--- src/rtl/program_counter.sv ---
// Instruction-fetch program counter with Start/Done run handshake and a
// saturating RUN-cycle counter; absolute branches resolve through the branch-target LUT.
//
// state | meaning
// IDLE  | out of reset, waiting for Start
// RUN   | fetching; PC advances, branches or stalls each edge
// DONE  | HALT retired; PC and CycleCount frozen until the next Start
module program_counter #(
  parameter int PC_W   = 10,
  parameter int TGT_W  = 8,
  parameter int LUT_AW = 3,
  parameter int CNT_W  = 16
) (
  input  logic              Clk,
  input  logic              Reset,
  input  logic              Start,
  input  logic              Stall,
  input  logic              Halt,
  input  logic              BranchEn,
  input  logic              Taken,
  input  logic              BranchRel,
  input  logic [TGT_W-1:0]  Offset,
  input  logic [LUT_AW-1:0] BranchIdx,
  output logic [LUT_AW-1:0] LutAddr,
  input  logic [TGT_W-1:0]  LutTarget,
  output logic [PC_W-1:0]   PC,
  output logic              Running,
  output logic              Done,
  output logic [CNT_W-1:0]  CycleCount
);

  typedef enum logic [1:0] {
    IDLE = 2'd0,
    RUN  = 2'd1,
    DONE = 2'd2
  } state_t;

  localparam logic [PC_W-1:0]  PC_ONE  = 1;
  localparam logic [CNT_W-1:0] CNT_ONE = 1;
  localparam logic [CNT_W-1:0] CNT_MAX = '1;

  state_t            state_q, state_nxt;
  logic [PC_W-1:0]   pc_q, pc_nxt;
  logic [CNT_W-1:0]  cnt_q, cnt_nxt;
  logic [PC_W-1:0]   lut_pc;
  logic [PC_W-1:0]   off_pc;

  // Resize LUT target (zero-extend) and Offset (sign-extend) to PC width;
  // when PC is narrower both are truncated, which keeps the add modulo 2^PC_W.
  generate
    if (PC_W > TGT_W) begin : g_wide
      assign lut_pc = {{(PC_W-TGT_W){1'b0}}, LutTarget};
      assign off_pc = {{(PC_W-TGT_W){Offset[TGT_W-1]}}, Offset};
    end else if (PC_W == TGT_W) begin : g_equal
      assign lut_pc = LutTarget;
      assign off_pc = Offset;
    end else begin : g_narrow
      assign lut_pc = LutTarget[PC_W-1:0];
      assign off_pc = Offset[PC_W-1:0];
    end
  endgenerate

  always_ff @(posedge Clk) begin
    if (Reset) begin
      state_q <= IDLE;
      pc_q    <= '0;
      cnt_q   <= '0;
    end else begin
      state_q <= state_nxt;
      pc_q    <= pc_nxt;
      cnt_q   <= cnt_nxt;
    end
  end

  always_comb begin
    state_nxt = state_q;
    pc_nxt    = pc_q;
    cnt_nxt   = cnt_q;
    case (state_q)
      IDLE, DONE: begin
        if (Start) begin
          state_nxt = RUN;
          pc_nxt    = '0;
          cnt_nxt   = '0;
        end
      end
      RUN: begin
        // Every RUN edge counts, stalled and Halt edges included.
        if (cnt_q != CNT_MAX) cnt_nxt = cnt_q + CNT_ONE;
        if (Stall) begin
          pc_nxt = pc_q;
        end else if (Halt) begin
          state_nxt = DONE;
        end else if (BranchEn && Taken && !BranchRel) begin
          pc_nxt = lut_pc;
        end else if (BranchEn && Taken && BranchRel) begin
          pc_nxt = pc_q + off_pc;
        end else begin
          pc_nxt = pc_q + PC_ONE;
        end
      end
      default: begin
        state_nxt = IDLE;
        pc_nxt    = '0;
        cnt_nxt   = '0;
      end
    endcase
  end

  assign LutAddr    = BranchIdx;
  assign PC         = pc_q;
  assign Running    = (state_q == RUN);
  assign Done       = (state_q == DONE);
  assign CycleCount = cnt_q;

endmodule

--- config.mk ---
export PLATFORM = asap7
export DESIGN_NAME = program_counter
export DESIGN_NICKNAME = d
export VERILOG_FILES = /design/src/rtl/program_counter.sv
export SDC_FILE = /design/constraint.sdc
export NUM_CORES = 1
export LEC_CHECK = 0
export BUFFER_PORTS_ARGS = -buffer_cell BUFx2_ASAP7_75t_R
export CELL_PAD_IN_SITES_DETAIL_PLACEMENT = 1
export CELL_PAD_IN_SITES_GLOBAL_PLACEMENT = 2
export CORE_MARGIN = 0.5
export CORE_UTILIZATION = 36
export CORNER = TC
export DETAILED_ROUTE_END_ITERATION = 10
export GPL_TIMING_DRIVEN = 0
export PLACE_DENSITY_LB_ADDON = 0.1
export SETUP_SLACK_MARGIN = 40.0
export SLEW_MARGIN = 20
export SYNTH_ARGS = -nofsm -noshare
export SYNTH_HDL_FRONTEND = slang
export SYNTH_SLANG_ARGS = --single-unit
--- constraint.sdc ---
# times in ps, capacitances in fF
create_clock -name Clk -period 1030 [get_ports Clk]
set_clock_uncertainty 20 [all_clocks]
set_input_delay 103 -clock Clk [delete_from_list [all_inputs] [get_ports Clk]]
set_output_delay 103 -clock Clk [all_outputs]
set_load 1 [all_outputs]
; After elaboration in Yosys (flattened, before gate mapping)
; Index checks and enable logic that the tools add are counted.
[op_classes]
n_addsub = 3
mul = 0
div_mod_pow = 0
order_cmp = 0
eq_ne = 8
n_shift = 0
muxes = 13
bitwise_logic = 0
n_reduce_logical = 9
[ops]
columns = operator, n
row1 = 10-bit two-way mux, 5
row2 = 16-bit two-way mux, 2
row3 = 16-bit one-hot mux with 2 select lines, 1
row4 = 10-bit one-hot mux with 2 select lines, 1
row5 = "16-bit by 1-bit adder with 16-bit output, second input constant", 1
row6 = "16-bit != test, second input constant", 1
row7 = "10-bit by 1-bit adder with 10-bit output, second input constant", 1
row8 = 10-bit adder, 1
row9 = "2-bit != test, second input constant", 4
row10 = 2-bit two-way mux, 3
row11 = 3-bit AND reduction, 2
row12 = 2-bit one-hot mux with 2 select lines, 1
row13 = 1-bit logical AND, 3
row14 = "2-bit by 1-bit == test with 1-bit output, second input constant", 1
row15 = "2-bit == test, second input constant", 1
row16 = 2-bit logical NOT, 1
row17 = "2-bit by 1-bit != test with 1-bit output, second input constant", 1
row18 = 2-bit AND reduction, 1
row19 = 2-bit OR reduction, 1
row20 = 1-bit logical NOT, 1
[word_totals]
regBits = 28
latchBits = 0
mem_bits_rw = 0
romBits = 0
output_inout_bits = 31
wordCells = 36
n_memories = 0

; Depth between registers and ports, before layout
; Gate-level depths: netlist of the first run.
[logic_depth]
ltp_word = 7
mapped_depth = 11

; Least setup slack after synthesis of the first run
; OpenSTA, ideal clock, no wires.
[synth_timing]
path_type = input-to-reg
startpoint = input BranchRel
endpoint = register pc_q[8] (netlist: PC[8])
setup_ps = 17.5
t_arrival_ps = 370.6
t_required_ps = 992.5
setup_slack_ps = 621.9
path_stages = 11
n_path_buf = 2
cell_sequence = BUFx3 > AND3x1 > BUFx3 > AO21x1 > FAx1 > OA21x2 > OA211x2 > OA22x2 > AOI22x1 > OA21x2 > OR3x1
[synth_between]
elab_chain_len = 6
word_cells_on_any_way = 8
cone_classes = mux: 5 / reduce/logical: 3
[synth_rtl]
columns = element, line_no
row1 = from (decl), 21  ; input logic BranchRel,
row2 = 1-bit logical AND or 1-bit logical NOT (tied branches), "96, 94"
row3 = 10-bit two-way mux or 1-bit logical AND (tied branches), "96, 94"
row4 = 10-bit two-way mux *, 94  ; end else if (BranchEn && Taken && !BranchRel) begin
row5 = 10-bit two-way mux *, 92  ; end else if (Halt) begin
row6 = 10-bit two-way mux *, 90  ; if (Stall) begin
row7 = 10-bit one-hot mux with 2 select lines *, 79  ; case (state_q)
row8 = to (signal assigned), 70  ; pc_q <= pc_nxt;
row9 = to (decl), 43  ; logic [PC_W-1:0] pc_q, pc_nxt;
; Mark *: on every way between the ends. The rest lies on a longest branch, timed or not. The select of a mux whose other input is x is not followed.
; A chain may end at the register's enable or synchronous reset.

; Final worst setup path of the first run
[layout_timing]
startpoint = register state_q[0]
endpoint = output Running
[layout_between]
elab_chain_len = 1
[layout_rtl]
columns = element, line_no
row1 = from (decl), 42  ; state_t state_q, state_nxt;
row2 = from (signal assigned), 69  ; state_q <= state_nxt;
row3 = 2-bit by 1-bit == test with 1-bit output, 112  ; assign Running = (state_q == RUN);
row4 = to (decl), 27  ; output logic Running,
; No other way between the ends.

==> impl_metrics.csv, run 1 <==
group,metric,value,unit
run_status,run_status,"finished, final reports clean",
detailed_routing,route.detailed.vias_per_inst,6.68,
power_and_ir_drop,share_of_total_power_in_sequential_cells,53.9,%
cts,number_of_post_cts_setup_repair_buffers,0,
grt,groute.usage.overall,8.46,%
cts,h_tree_lvl_count,1,
die,core,81.3,µm²
critical_path,cp_data_required_time,907,ps
synth,flip_flop_and_latch_count_after_synthesis,28,
synth,synth_cell_type_count,38,
detailed_routing,postRouteWirelength,698,µm
layout,layout.nets,344,
detailed_routing,m3RoutedLength,317,µm
critical_path,crit_path_end_kind,"output port",
grt,maximum_number_of_pins_on_one_net_before_global_route_repair,16,
synth,mappedNetlistNets,287,
power_and_ir_drop,p_comb_share,21.4,%
layout,antenna_cells_inserted,0,
min_path,worstHoldPathType,"reg2reg",
power_and_ir_drop,internal_power,0.0429,mW
detailed_routing,drt-m2-wl,322,µm
timing,tightestPinTransition,104,ps
detailed_routing,dr_wl_m4,41,µm
cts,cts-resized-gates,0,
critical_path,signal_arrival_time_at_the_worst_endpoint,342,ps
cts,postCtsHoldBufs,0,
power_and_ir_drop,net_switching_component_of_the_power,0.0181,mW
timing,final_period_utilization,45.2,%
detailed_routing,drt_pre_antenna_iters,2,
power_and_ir_drop,peakVddDrop,0.668,mV
cts,cts.root.buffer_cell,"BUFx2_ASAP7_75t_R",
synth,synth_area_per_cell,0.117,µm²
critical_path,path_class,"reg2out",
cts,path_clk_slew,51,ps
critical_path,r2r_setup_slack,642,ps
placement,gpl.final_weighted_congestion,0.554,
die,dieWidth,10.2,µm
timing,timing.final.crit_period,465,ps
power_and_ir_drop,clock_power_share,24.7,%
power_and_ir_drop,pwr_density_cell,1670,mW/mm²
placement,port_buffers,52,
cts,clk-insertion-delay-late,54,ps
placement,dp_hpwl,541,µm
timing,hold_viol,0,
cts,ctsLongestPathBuffers,2,
detailed_routing,postRouteAntennaNets,0,
die,initial_core_utilization,37.4,%
detailed_routing,num_vias,2544,
detailed_routing,drt_iter0_drc,53,
timing,max_freq,2.15,GHz
job,timing.max_cap.violations,0,
grt,grt_pass1_wl,1110,µm
critical_path,maximum_fanout_count_along_the_critical_path,10,
timing,timing.final.setup_violations,0,
synth,yosysWarningCount,1,
timing,totalNegativeSetupSlack,0,ps
synth,sequential_to_total_area_share_from_yosys_stat,26.8,%
power_and_ir_drop,post-layout-total-power,0.0611,mW
grt,grt_overflow,0,
layout,finish.utilization,44.8,%
die,die_h,10.2,µm
detailed_routing,route.detailed.drc,0,
cts,clkSinkCount,28,
critical_path,critPathLaunchType,"flop",
synth,combined_area_of_all_synthesized_cells,30.4,µm²
timing,slew_headroom,67.4,%
die,dieArea,104,µm²
timing,drv_slew,0,
detailed_routing,route.detailed.wl_per_inst,1.83,µm
die,num_io_pins,58,
layout,n_fill_cell,603,
power_and_ir_drop,switching_share,29.7,%
die,floorplan.rows,33,
grt,number_of_global_route_vias_before_repair,2491,
layout,areaGrowthSynthToFinish,19.9,%
power_and_ir_drop,p_leak,34.3,nW
synth,synth_cells,259,
layout,layout-drive-gt1-share,40.3,%
cts,numCtsBuffers,3,
timing,grt_setup_unrepaired,"no",
cts,cts_tree,"built",
-- critical path, stage by stage (launching register included) --
cell,delay [ps]
DFFHQNx1_ASAP7_75t_R,83
INVx1_ASAP7_75t_R,25
NAND2x1_ASAP7_75t_R,34
INVx1_ASAP7_75t_R,56
BUFx2_ASAP7_75t_R,55
BUFx2_ASAP7_75t_R,30
-- metrics by stage --
stage	worst slack (ps)	cells	hold slack, ps	instance area [µm²]
global route	549	381	47.5	36.5
global placement	602	377	43.0	36.1
floorplan	622	259	39.1	30.4
CTS	561	381	43.4	36.5
detailed placement	599	377	42.4	36.1
finish	565	381	42.1	36.5
-- kinds of logic (layout without fill, tap and decap cells) --
| kind of cell | Yosys count | after routing | share of synthesized area, % |
|---|---|---|---|
| AND/OR/NAND/NOR | 91 | 91 | 28.5 |
| flip-flops | 28 | 28 | 26.8 |
| XOR/XNOR | 13 | 13 | 6.86 |
| AO/OA/AOI/OAI | 77 | 77 | 28.7 |
| buffers and inverters | 48 | 104 | 8.05 |
| adder cells (fa/ha/maj) | 2 | 2 | 1.10 |
-- power groups by stage --
stage          sequential [mW]  clock, mW  combinational (mW)
6_report                0.0329     0.0151              0.0130
5_1_grt                 0.0330     0.0162              0.0138
4_1_cts                 0.0330     0.0156              0.0131
3_5_place_dp            0.0344          0              0.0131
3_3_place_gp            0.0344          0              0.0131
2_1_floorplan           0.0344          0             0.00918
-- cell usage in the layout, fill, tap and decap left out, types with 2 or more instances in the layout --
cell type	count
OA21x2_ASAP7_75t_R	13
AO22x1_ASAP7_75t_R	3
AO32x1_ASAP7_75t_R	7
XOR2x2_ASAP7_75t_R	2
INVx1_ASAP7_75t_R	37
XNOR2x2_ASAP7_75t_R	11
NAND2x1_ASAP7_75t_R	14
DFFHQNx1_ASAP7_75t_R	28
OR2x2_ASAP7_75t_R	6
OR3x1_ASAP7_75t_R	21
NOR3x1_ASAP7_75t_R	2
AO21x1_ASAP7_75t_R	19
OA211x2_ASAP7_75t_R	5
NAND2x2_ASAP7_75t_R	2
BUFx3_ASAP7_75t_R	3
OAI21x1_ASAP7_75t_R	6
AND2x2_ASAP7_75t_R	14
OR5x1_ASAP7_75t_R	5
AND3x1_ASAP7_75t_R	8
AND4x1_ASAP7_75t_R	5
BUFx2_ASAP7_75t_R	62
AOI21x1_ASAP7_75t_R	14
OR4x1_ASAP7_75t_R	5
AO221x1_ASAP7_75t_R	3
NOR2x1_ASAP7_75t_R	6
-- sequential cells by signal (all words and copies together), names as in the netlist --
signal	cells
CycleCount	16
PC	10
state_q	2
-- cells in the mapped netlist, drive strengths merged --
library cell	n	area share [%]
NOR2	6	1.7
AO211	1	0.77
MAJ	1	0.43
INV	38	5.5
OA211	5	1.9
OR2	6	1.7
AO22	3	1.3
XOR2	2	1.1
AOI22	1	0.48
OR5	5	1.9
AO21	19	5.5
OR4	5	1.7
OAI22	1	0.48
NAND2	16	5.0
AOI211	1	0.58
NAND3	1	0.53
OR3	21	6.0
AO221	3	1.4
NOR3	2	1.1
DFFHQN	28	27
OA21	13	4.4
FA	1	0.67
XNOR2	11	5.8
AO32	7	2.7
AND3	9	2.6
AO33	1	0.48
BUF	10	2.5
AOI21	14	5.4
AND2	15	4.5
AND4	5	1.7
AO222	1	0.58
OAI21	6	2.3
OA22	1	0.48
-- layer usage --
metal / track usage (%) / part of all wire (%) / vias to the layer above
M1: - / - / 1023
M2: 21.0 / 46 / 1402
M3: 16.1 / 45 / 90
M4: 2.34 / 5.9 / 29
M5: 1.55 / 2.4 / 0
M6: 0 / 0 / 0
M7: 0 / 0 / -
-- cell type report --
| class | count | area (µm²) | area share (%) |
|---|---|---|---|
| repair buffers | 52 | 3.79 | 10.4 |
| inverters | 38 | 1.68 | 4.60 |
| multi-input cells | 183 | 19.8 | 54.3 |
| plain buffers | 10 | 0.773 | 2.12 |
| well taps | 66 | 1.92 | 5.28 |
| clock buffers | 4 | 0.335 | 0.920 |
| flip-flops and latches | 28 | 8.16 | 22.4 |
-- final timing paths --
kind | start | cells past startpoint | to
worst max register to register | CycleCount[0]$_SDFFE_PP0P_ | 7 | CycleCount[11]$_SDFFE_PP0P_
worst min register to register | CycleCount[10]$_SDFFE_PP0P_ | 1 | CycleCount[10]$_SDFFE_PP0P_
worst min-delay path | CycleCount[10]$_SDFFE_PP0P_ | 1 | CycleCount[10]$_SDFFE_PP0P_
worst max-delay path | state_q[0]$_SDFFE_PP0P_ | 5 | Running
(Power assumes the default switching activity.)
==> run 2, diff against run 1 <==
- CORE_UTILIZATION: 36 -> 33
- clock period: 1030 -> 430 ps (I/O delays scaled with it)
==> run 2 against run 1 <==
Effect of this change:
- cell count rose by 3.7%
- clock power rose by 150%
- die area rose by 8.2%
- critical path type is now reg2reg
- cell area rose by 2.6%
- total power rose by 140%
- non-clock buffer count rose by 10
- global-route usage fell by 0.40 points
- first-iteration DRC count rose by 9.4%
- utilization fell by 3.4 points
- register-to-register slack got worse by 590 ps
==> impl_metrics.csv, run 2 (synthesis gave the netlist of run 1 again) <==
group,metric,value,unit
min_path,worstHoldPathType,"in2reg",
timing,grt_setup_unrepaired,"no",
power_and_ir_drop,pwr_density_cell,3980,mW/mm²
min_path,whs_path_depth,4,
detailed_routing,route.detailed.vias_per_inst,6.55,
layout,antenna_cells_inserted,0,
die,dieWidth,10.6,µm
power_and_ir_drop,p_leak,35.5,nW
layout,mostFrequentLayoutCells,"BUFx2_ASAP7_75t_R (67), INVx1_ASAP7_75t_R (36), DFFHQNx1_ASAP7_75t_R (27)",
run_status,run_status,"finished, final reports clean",
layout,final_common_cell,"BUFx2_ASAP7_75t_R",
cts,clkSinkCount,28,
critical_path,timing.critical_path.slowest_cell_delay,71,ps
timing,hold-worst-slack,10.7,ps
critical_path,critPathMostFrequentCell,"OR3x1_ASAP7_75t_R",
critical_path,path_delay_family,"simple AND/OR/NAND/NOR gates",
layout,areaGrowthSynthToFinish,23.0,%
timing,totalNegativeSetupSlack,0,ps
grt,groute.usage.overall,8.06,%
detailed_routing,route.detailed.wl_per_inst,1.84,µm
die,floorplan.rows,35,
grt,grt_pass1_wl,1160,µm
min_path,hold_start,"Reset",
critical_path,r2r_setup_slack,48,ps
placement,placement.setup.worst_slack,48.8,ps
timing,final_critical_path_setup_slack,47.8,ps
critical_path,worst-r2r-cell-count,7,
critical_path,crit_path_end_kind,"flop",
timing,drv_slew,0,
timing,timing.final.setup_violations,0,
timing,timing.final.crit_period,382,ps
detailed_routing,drt_iter0_drc,58,
die,num_io_pins,58,
timing,slew_headroom,79.6,%
power_and_ir_drop,peakVddDrop,1.24,mV
die,initial_core_utilization,33.7,%
critical_path,path_class,"reg2reg",
detailed_routing,postRouteWirelength,728,µm
cts,numCtsBuffers,3,
cts,h_tree_lvl_count,1,
critical_path,r2r_start,"CycleCount[1]$_SDFFE_PP0P_",
layout,n_fill_cell,627,
critical_path,maximum_fanout_count_along_the_critical_path,6,
placement,port_buffers,52,
timing,max_freq,2.62,GHz
timing,hold_viol,0,
placement,dp_hpwl,557,µm
min_path,holdPathEnd,"CycleCount[3]$_SDFFE_PP0P_",
detailed_routing,route.detailed.drc,0,
critical_path,crit_path_cell_trace,"OR3x1 -> OR5x1 -> OR3x1 -> OR3x1 -> OR3x1 -> AO221x1 -> INVx2",
critical_path,critPathLaunchType,"flop",
timing,final_period_utilization,88.9,%
critical_path,crit_slowest_cell,"DFFHQNx1_ASAP7_75t_R",
die,core,90.3,µm²
layout,layout-drive-gt1-share,42.8,%
die,dieArea,112,µm²
cts,cts.root.buffer_cell,"BUFx2_ASAP7_75t_R",
critical_path,cp_data_required_time,455,ps
critical_path,signal_arrival_time_at_the_worst_endpoint,407,ps
layout,finish.utilization,41.4,%
job,timing.max_cap.violations,0,
die,die_h,10.6,µm
detailed_routing,drt_pre_antenna_iters,4,
detailed_routing,postRouteAntennaNets,0,
grt,number_of_global_route_vias_before_repair,2543,
critical_path,worstPathBufferInverterCount,1,
timing,tightestPinTransition,65.3,ps
grt,maximum_number_of_pins_on_one_net_before_global_route_repair,16,
layout,layout.nets,354,
cts,cts_tree,"built",
cts,clk-insertion-delay-late,54,ps
layout,largest_reg_flops,16,
critical_path,crit-reg2reg-capture,"CycleCount[15]$_SDFFE_PP0P_",
cts,ctsLongestPathBuffers,2,
placement,gpl.final_weighted_congestion,0.501,
cts,path_clk_slew,52,ps
grt,grt_overflow,0,
detailed_routing,num_vias,2587,
==> run 2: cell type report <==
| class | instances | area (µm²) | area share [%] |
|---|---|---|---|
| buffer | 10 | 0.787 | 2.10 |
| clock buffer | 4 | 0.335 | 0.896 |
| inverter | 38 | 1.69 | 4.52 |
| multi-input combinational | 183 | 19.8 | 52.9 |
| sequential | 28 | 8.18 | 21.9 |
| tap | 70 | 2.04 | 5.46 |
| timing repair buffer | 62 | 4.58 | 12.2 |
==> run 2: how the worst max path moves through the flow <==
| stage | end | depth (start not counted) | slack (ps) | from |
|---|---|---|---|---|
| after detailed placement | CycleCount[15]$_SDFFE_PP0P_ | 7 | 49 | CycleCount[0]$_SDFFE_PP0P_ |
| after floorplan | CycleCount[15]$_SDFFE_PP0P_ | 7 | 70 | CycleCount[0]$_SDFFE_PP0P_ |
| final | CycleCount[15]$_SDFFE_PP0P_ | 7 | 48 | CycleCount[1]$_SDFFE_PP0P_ |
| after global routing | CycleCount[15]$_SDFFE_PP0P_ | 7 | 41 | CycleCount[1]$_SDFFE_PP0P_ |
| after global placement | CycleCount[15]$_SDFFE_PP0P_ | 7 | 50 | CycleCount[0]$_SDFFE_PP0P_ |
| after CTS | Running | 5 | 41 | state_q[0]$_SDFFE_PP0P_ |
==> run 2: through the flow <==
stage	std cells	cell area [µm²]	power, mW
final	395	37.4	0.149
after global routing	395	37.4	0.154
after CTS	390	37.0	0.150
after detailed placement	381	36.2	0.114
after global placement	381	36.2	0.114
after floorplan	259	30.4	0.104
==> run 2: layer usage <==
metal  vias to the layer above  track usage, %  routed length (µm)
M6                           0               0                   0
M1                        1043               -                   -
M2                        1411            20.6                 338
M4                          31            2.11                  37
M3                         102            15.3                 339
M5                           0            1.24                  13
M7                           -               0                   0
==> run 2: what timing repair did <==
action | in CTS | in global routing
hold endpoints to repair | 7 | 1
resized for setup | 1 | 2
pin swaps | 0 | 1
endpoints found under the setup margin | 1 | 3
hold buffers | 5 | 1
setup buffers | 0 | 4
==> run 2: worst reg2reg max path, stage delays in order, from the launching register on <==
cell                  delay (ps)
DFFHQNx1_ASAP7_75t_R          71
OR3x1_ASAP7_75t_R             48
OR5x1_ASAP7_75t_R             68
OR3x1_ASAP7_75t_R             46
OR3x1_ASAP7_75t_R             45
OR3x1_ASAP7_75t_R             33
AO221x1_ASAP7_75t_R           32
INVx2_ASAP7_75t_R              9
==> run 2: where the power goes <==
group,switching [mW],internal [mW]
Clock,0.0255,0.0115
Sequential,0.00120,0.0777
Combinational,0.0183,0.0149
Total,0.0450,0.104
==> run 3, diff against run 2 <==
==> constraint.sdc (replaced) <==
# times in ps, capacitances in fF
create_clock -name Clk -period 430 [get_ports Clk]
set_clock_uncertainty 20 [all_clocks]
set_input_delay 86 -clock Clk [delete_from_list [all_inputs] [get_ports Clk]]
set_output_delay 86 -clock Clk [all_outputs]
set_load 1 [all_outputs]
==> run 3 against run 2 <==
Effect of this change:
- sequential power decreased by 0.6%
- clock power decreased by 5.9%
- sequential share of layout area increased by 0.089 points
- fmax about the same
- first-iteration DRC count increased by 21%
- via count increased by 1.2%
- highest routed layer unchanged
- cell area decreased by 0.58%
- largest cell class unchanged
==> impl_metrics.csv, run 3 (synthesis gave the netlist of run 1 again) <==
group,metric,value,unit
timing,grt_setup_unrepaired,"yes",
placement,gpl.final_weighted_congestion,0.529,
power_and_ir_drop,pwr_density_cell,3940,mW/mm²
timing,hold_viol,0,
detailed_routing,postRouteWirelength,730,µm
cts,cts.root.buffer_cell,"BUFx2_ASAP7_75t_R",
detailed_routing,postRouteAntennaNets,0,
min_path,worstHoldPathType,"in2reg",
grt,number_of_global_route_vias_before_repair,2511,
layout,layout-drive-gt1-share,42.1,%
detailed_routing,drt_iter0_drc,70,
die,dieArea,112,µm²
die,die_h,10.6,µm
timing,timing.final.crit_period,382,ps
grt,use_m4,1.71,%
critical_path,critPathLaunchType,"flop",
cts,clk-insertion-delay-late,56,ps
grt,groute.usage.overall,8.11,%
critical_path,crit_path_end_kind,"flop",
critical_path,cp_data_required_time,455,ps
timing,tightestPinTransition,64.5,ps
power_and_ir_drop,post-layout-total-power,0.146,mW
detailed_routing,route.detailed.wl_per_inst,1.87,µm
die,initial_core_utilization,33.7,%
timing,timing.final.setup_violations,0,
critical_path,path_class,"reg2reg",
die,dieWidth,10.6,µm
critical_path,critPathMostFrequentCell,"OR3x1_ASAP7_75t_R",
die,core,90.3,µm²
grt,grt_overflow,0,
detailed_routing,route.detailed.vias_per_inst,6.69,
cts,cts_tree,"built",
layout,antenna_cells_inserted,0,
timing,slew_headroom,79.8,%
layout,mostFrequentLayoutCells,"BUFx2_ASAP7_75t_R (61), INVx1_ASAP7_75t_R (36), DFFHQNx1_ASAP7_75t_R (28)",
timing,totalNegativeSetupSlack,0,ps
die,num_io_pins,58,
critical_path,maximum_fanout_count_along_the_critical_path,6,
timing,drv_slew,0,
power_and_ir_drop,peakVddDrop,1.06,mV
power_and_ir_drop,p_leak,35.5,nW
timing,final_period_utilization,88.9,%
grt,grt_pass1_wl,1160,µm
cts,path_clk_slew,56,ps
cts,clkSinkCount,28,
critical_path,signal_arrival_time_at_the_worst_endpoint,407,ps
critical_path,crit_slowest_cell,"DFFHQNx1_ASAP7_75t_R",
placement,port_buffers,52,
grt,maximum_number_of_pins_on_one_net_before_global_route_repair,17,
layout,layout.nets,350,
detailed_routing,route.detailed.drc,0,
critical_path,timing.critical_path.slowest_cell_delay,68,ps
placement,dp_hpwl,561,µm
detailed_routing,drt_pre_antenna_iters,4,
grt,groute.layer.m2.usage,19.9,%
critical_path,crit_path_cell_trace,"OR3x1 -> OR5x1 -> OR3x1 -> OR3x1 -> OR3x1 -> AO221x1 -> INVx2",
cts,numCtsBuffers,3,
die,floorplan.rows,35,
job,timing.max_cap.violations,0,
detailed_routing,num_vias,2617,
layout,final_common_cell,"BUFx2_ASAP7_75t_R",
layout,areaGrowthSynthToFinish,22.3,%
grt,global_route.peak_usage_layer,"M2",
grt,gr-usage-m3,16.0,%
layout,largest_reg_flops,16,
timing,max_freq,2.62,GHz
cts,ctsLongestPathBuffers,2,
run_status,run_status,"finished, final reports clean",
cts,h_tree_lvl_count,1,
layout,n_fill_cell,626,
## run 3: path summary, 6_finish.rpt
kind,start,endpoint,slack [ps],cells after the start
setup / recovery,CycleCount[2]$_SDFFE_PP0P_,CycleCount[15]$_SDFFE_PP0P_,48,7
hold / removal,Reset,CycleCount[3]$_SDFFE_PP0P_,35,3
setup reg to reg,CycleCount[2]$_SDFFE_PP0P_,CycleCount[15]$_SDFFE_PP0P_,48,7
hold reg to reg,CycleCount[10]$_SDFFE_PP0P_,CycleCount[10]$_SDFFE_PP0P_,41,1
## run 3: area by class of cell
| cell class | count | area, µm² | area share, % |
|---|---|---|---|
| clock buffers | 3 | 0.219 | 0.588 |
| well taps | 70 | 2.04 | 5.49 |
| repair buffers | 58 | 4.32 | 11.6 |
| plain buffers | 10 | 0.816 | 2.20 |
| multi-input cells | 183 | 19.9 | 53.4 |
| inverters | 38 | 1.71 | 4.59 |
| flip-flops and latches | 28 | 8.16 | 22.0 |
| clock inverters | 1 | 0.0729 | 0.196 |
## run 3: metal layers
| metal | wire (µm) | share of wire (%) | up-vias |
|---|---|---|---|
| M7 | 0 | 0 | - |
| M6 | 0 | 0 | 0 |
| M5 | 17 | 2.3 | 0 |
| M4 | 43 | 5.9 | 38 |
| M3 | 349 | 48 | 102 |
| M2 | 320 | 44 | 1442 |
| M1 | - | - | 1035 |
## run 3: metrics by stage
stage	hold slack [ps]	area, µm²	cells	setup slack [ps]	util, %
floorplan	39.1	30.4	259	41.9	-
detailed placement	41.8	36.3	381	18.6	40.2
CTS	34.3	36.8	387	41.9	40.8
global route	33.1	37.2	391	38.5	41.2
finish	35.0	37.2	391	47.8	41.2
global placement	42.8	36.3	381	22.1	40.2
## run 3: critical path, delay by kind of cell, from the launching register on
kind | cells | cell delay [ps]
AO/OA/AOI/OAI | 1 | 31
flip-flops | 1 | 68
buffers and inverters | 1 | 8
AND/OR/NAND/NOR | 5 | 240
## run 3: power by group
group          switching, mW  internal [mW]  total, mW  leakage (nW)
clock network         0.0264        0.00836     0.0348         0.281
logic                 0.0187         0.0145     0.0332          29.1
registers           0.000799         0.0776     0.0784          6.14
## run 3: what timing repair did
action / CTS / global route
gates cloned: 0 / 0
setup buffers: 2 / 4
setup endpoints to repair: 2 / 2
gates resized for setup: 3 / 1
pin swaps: 0 / 1
endpoints found under the hold margin: 0 / 0
hold buffers: 0 / 0
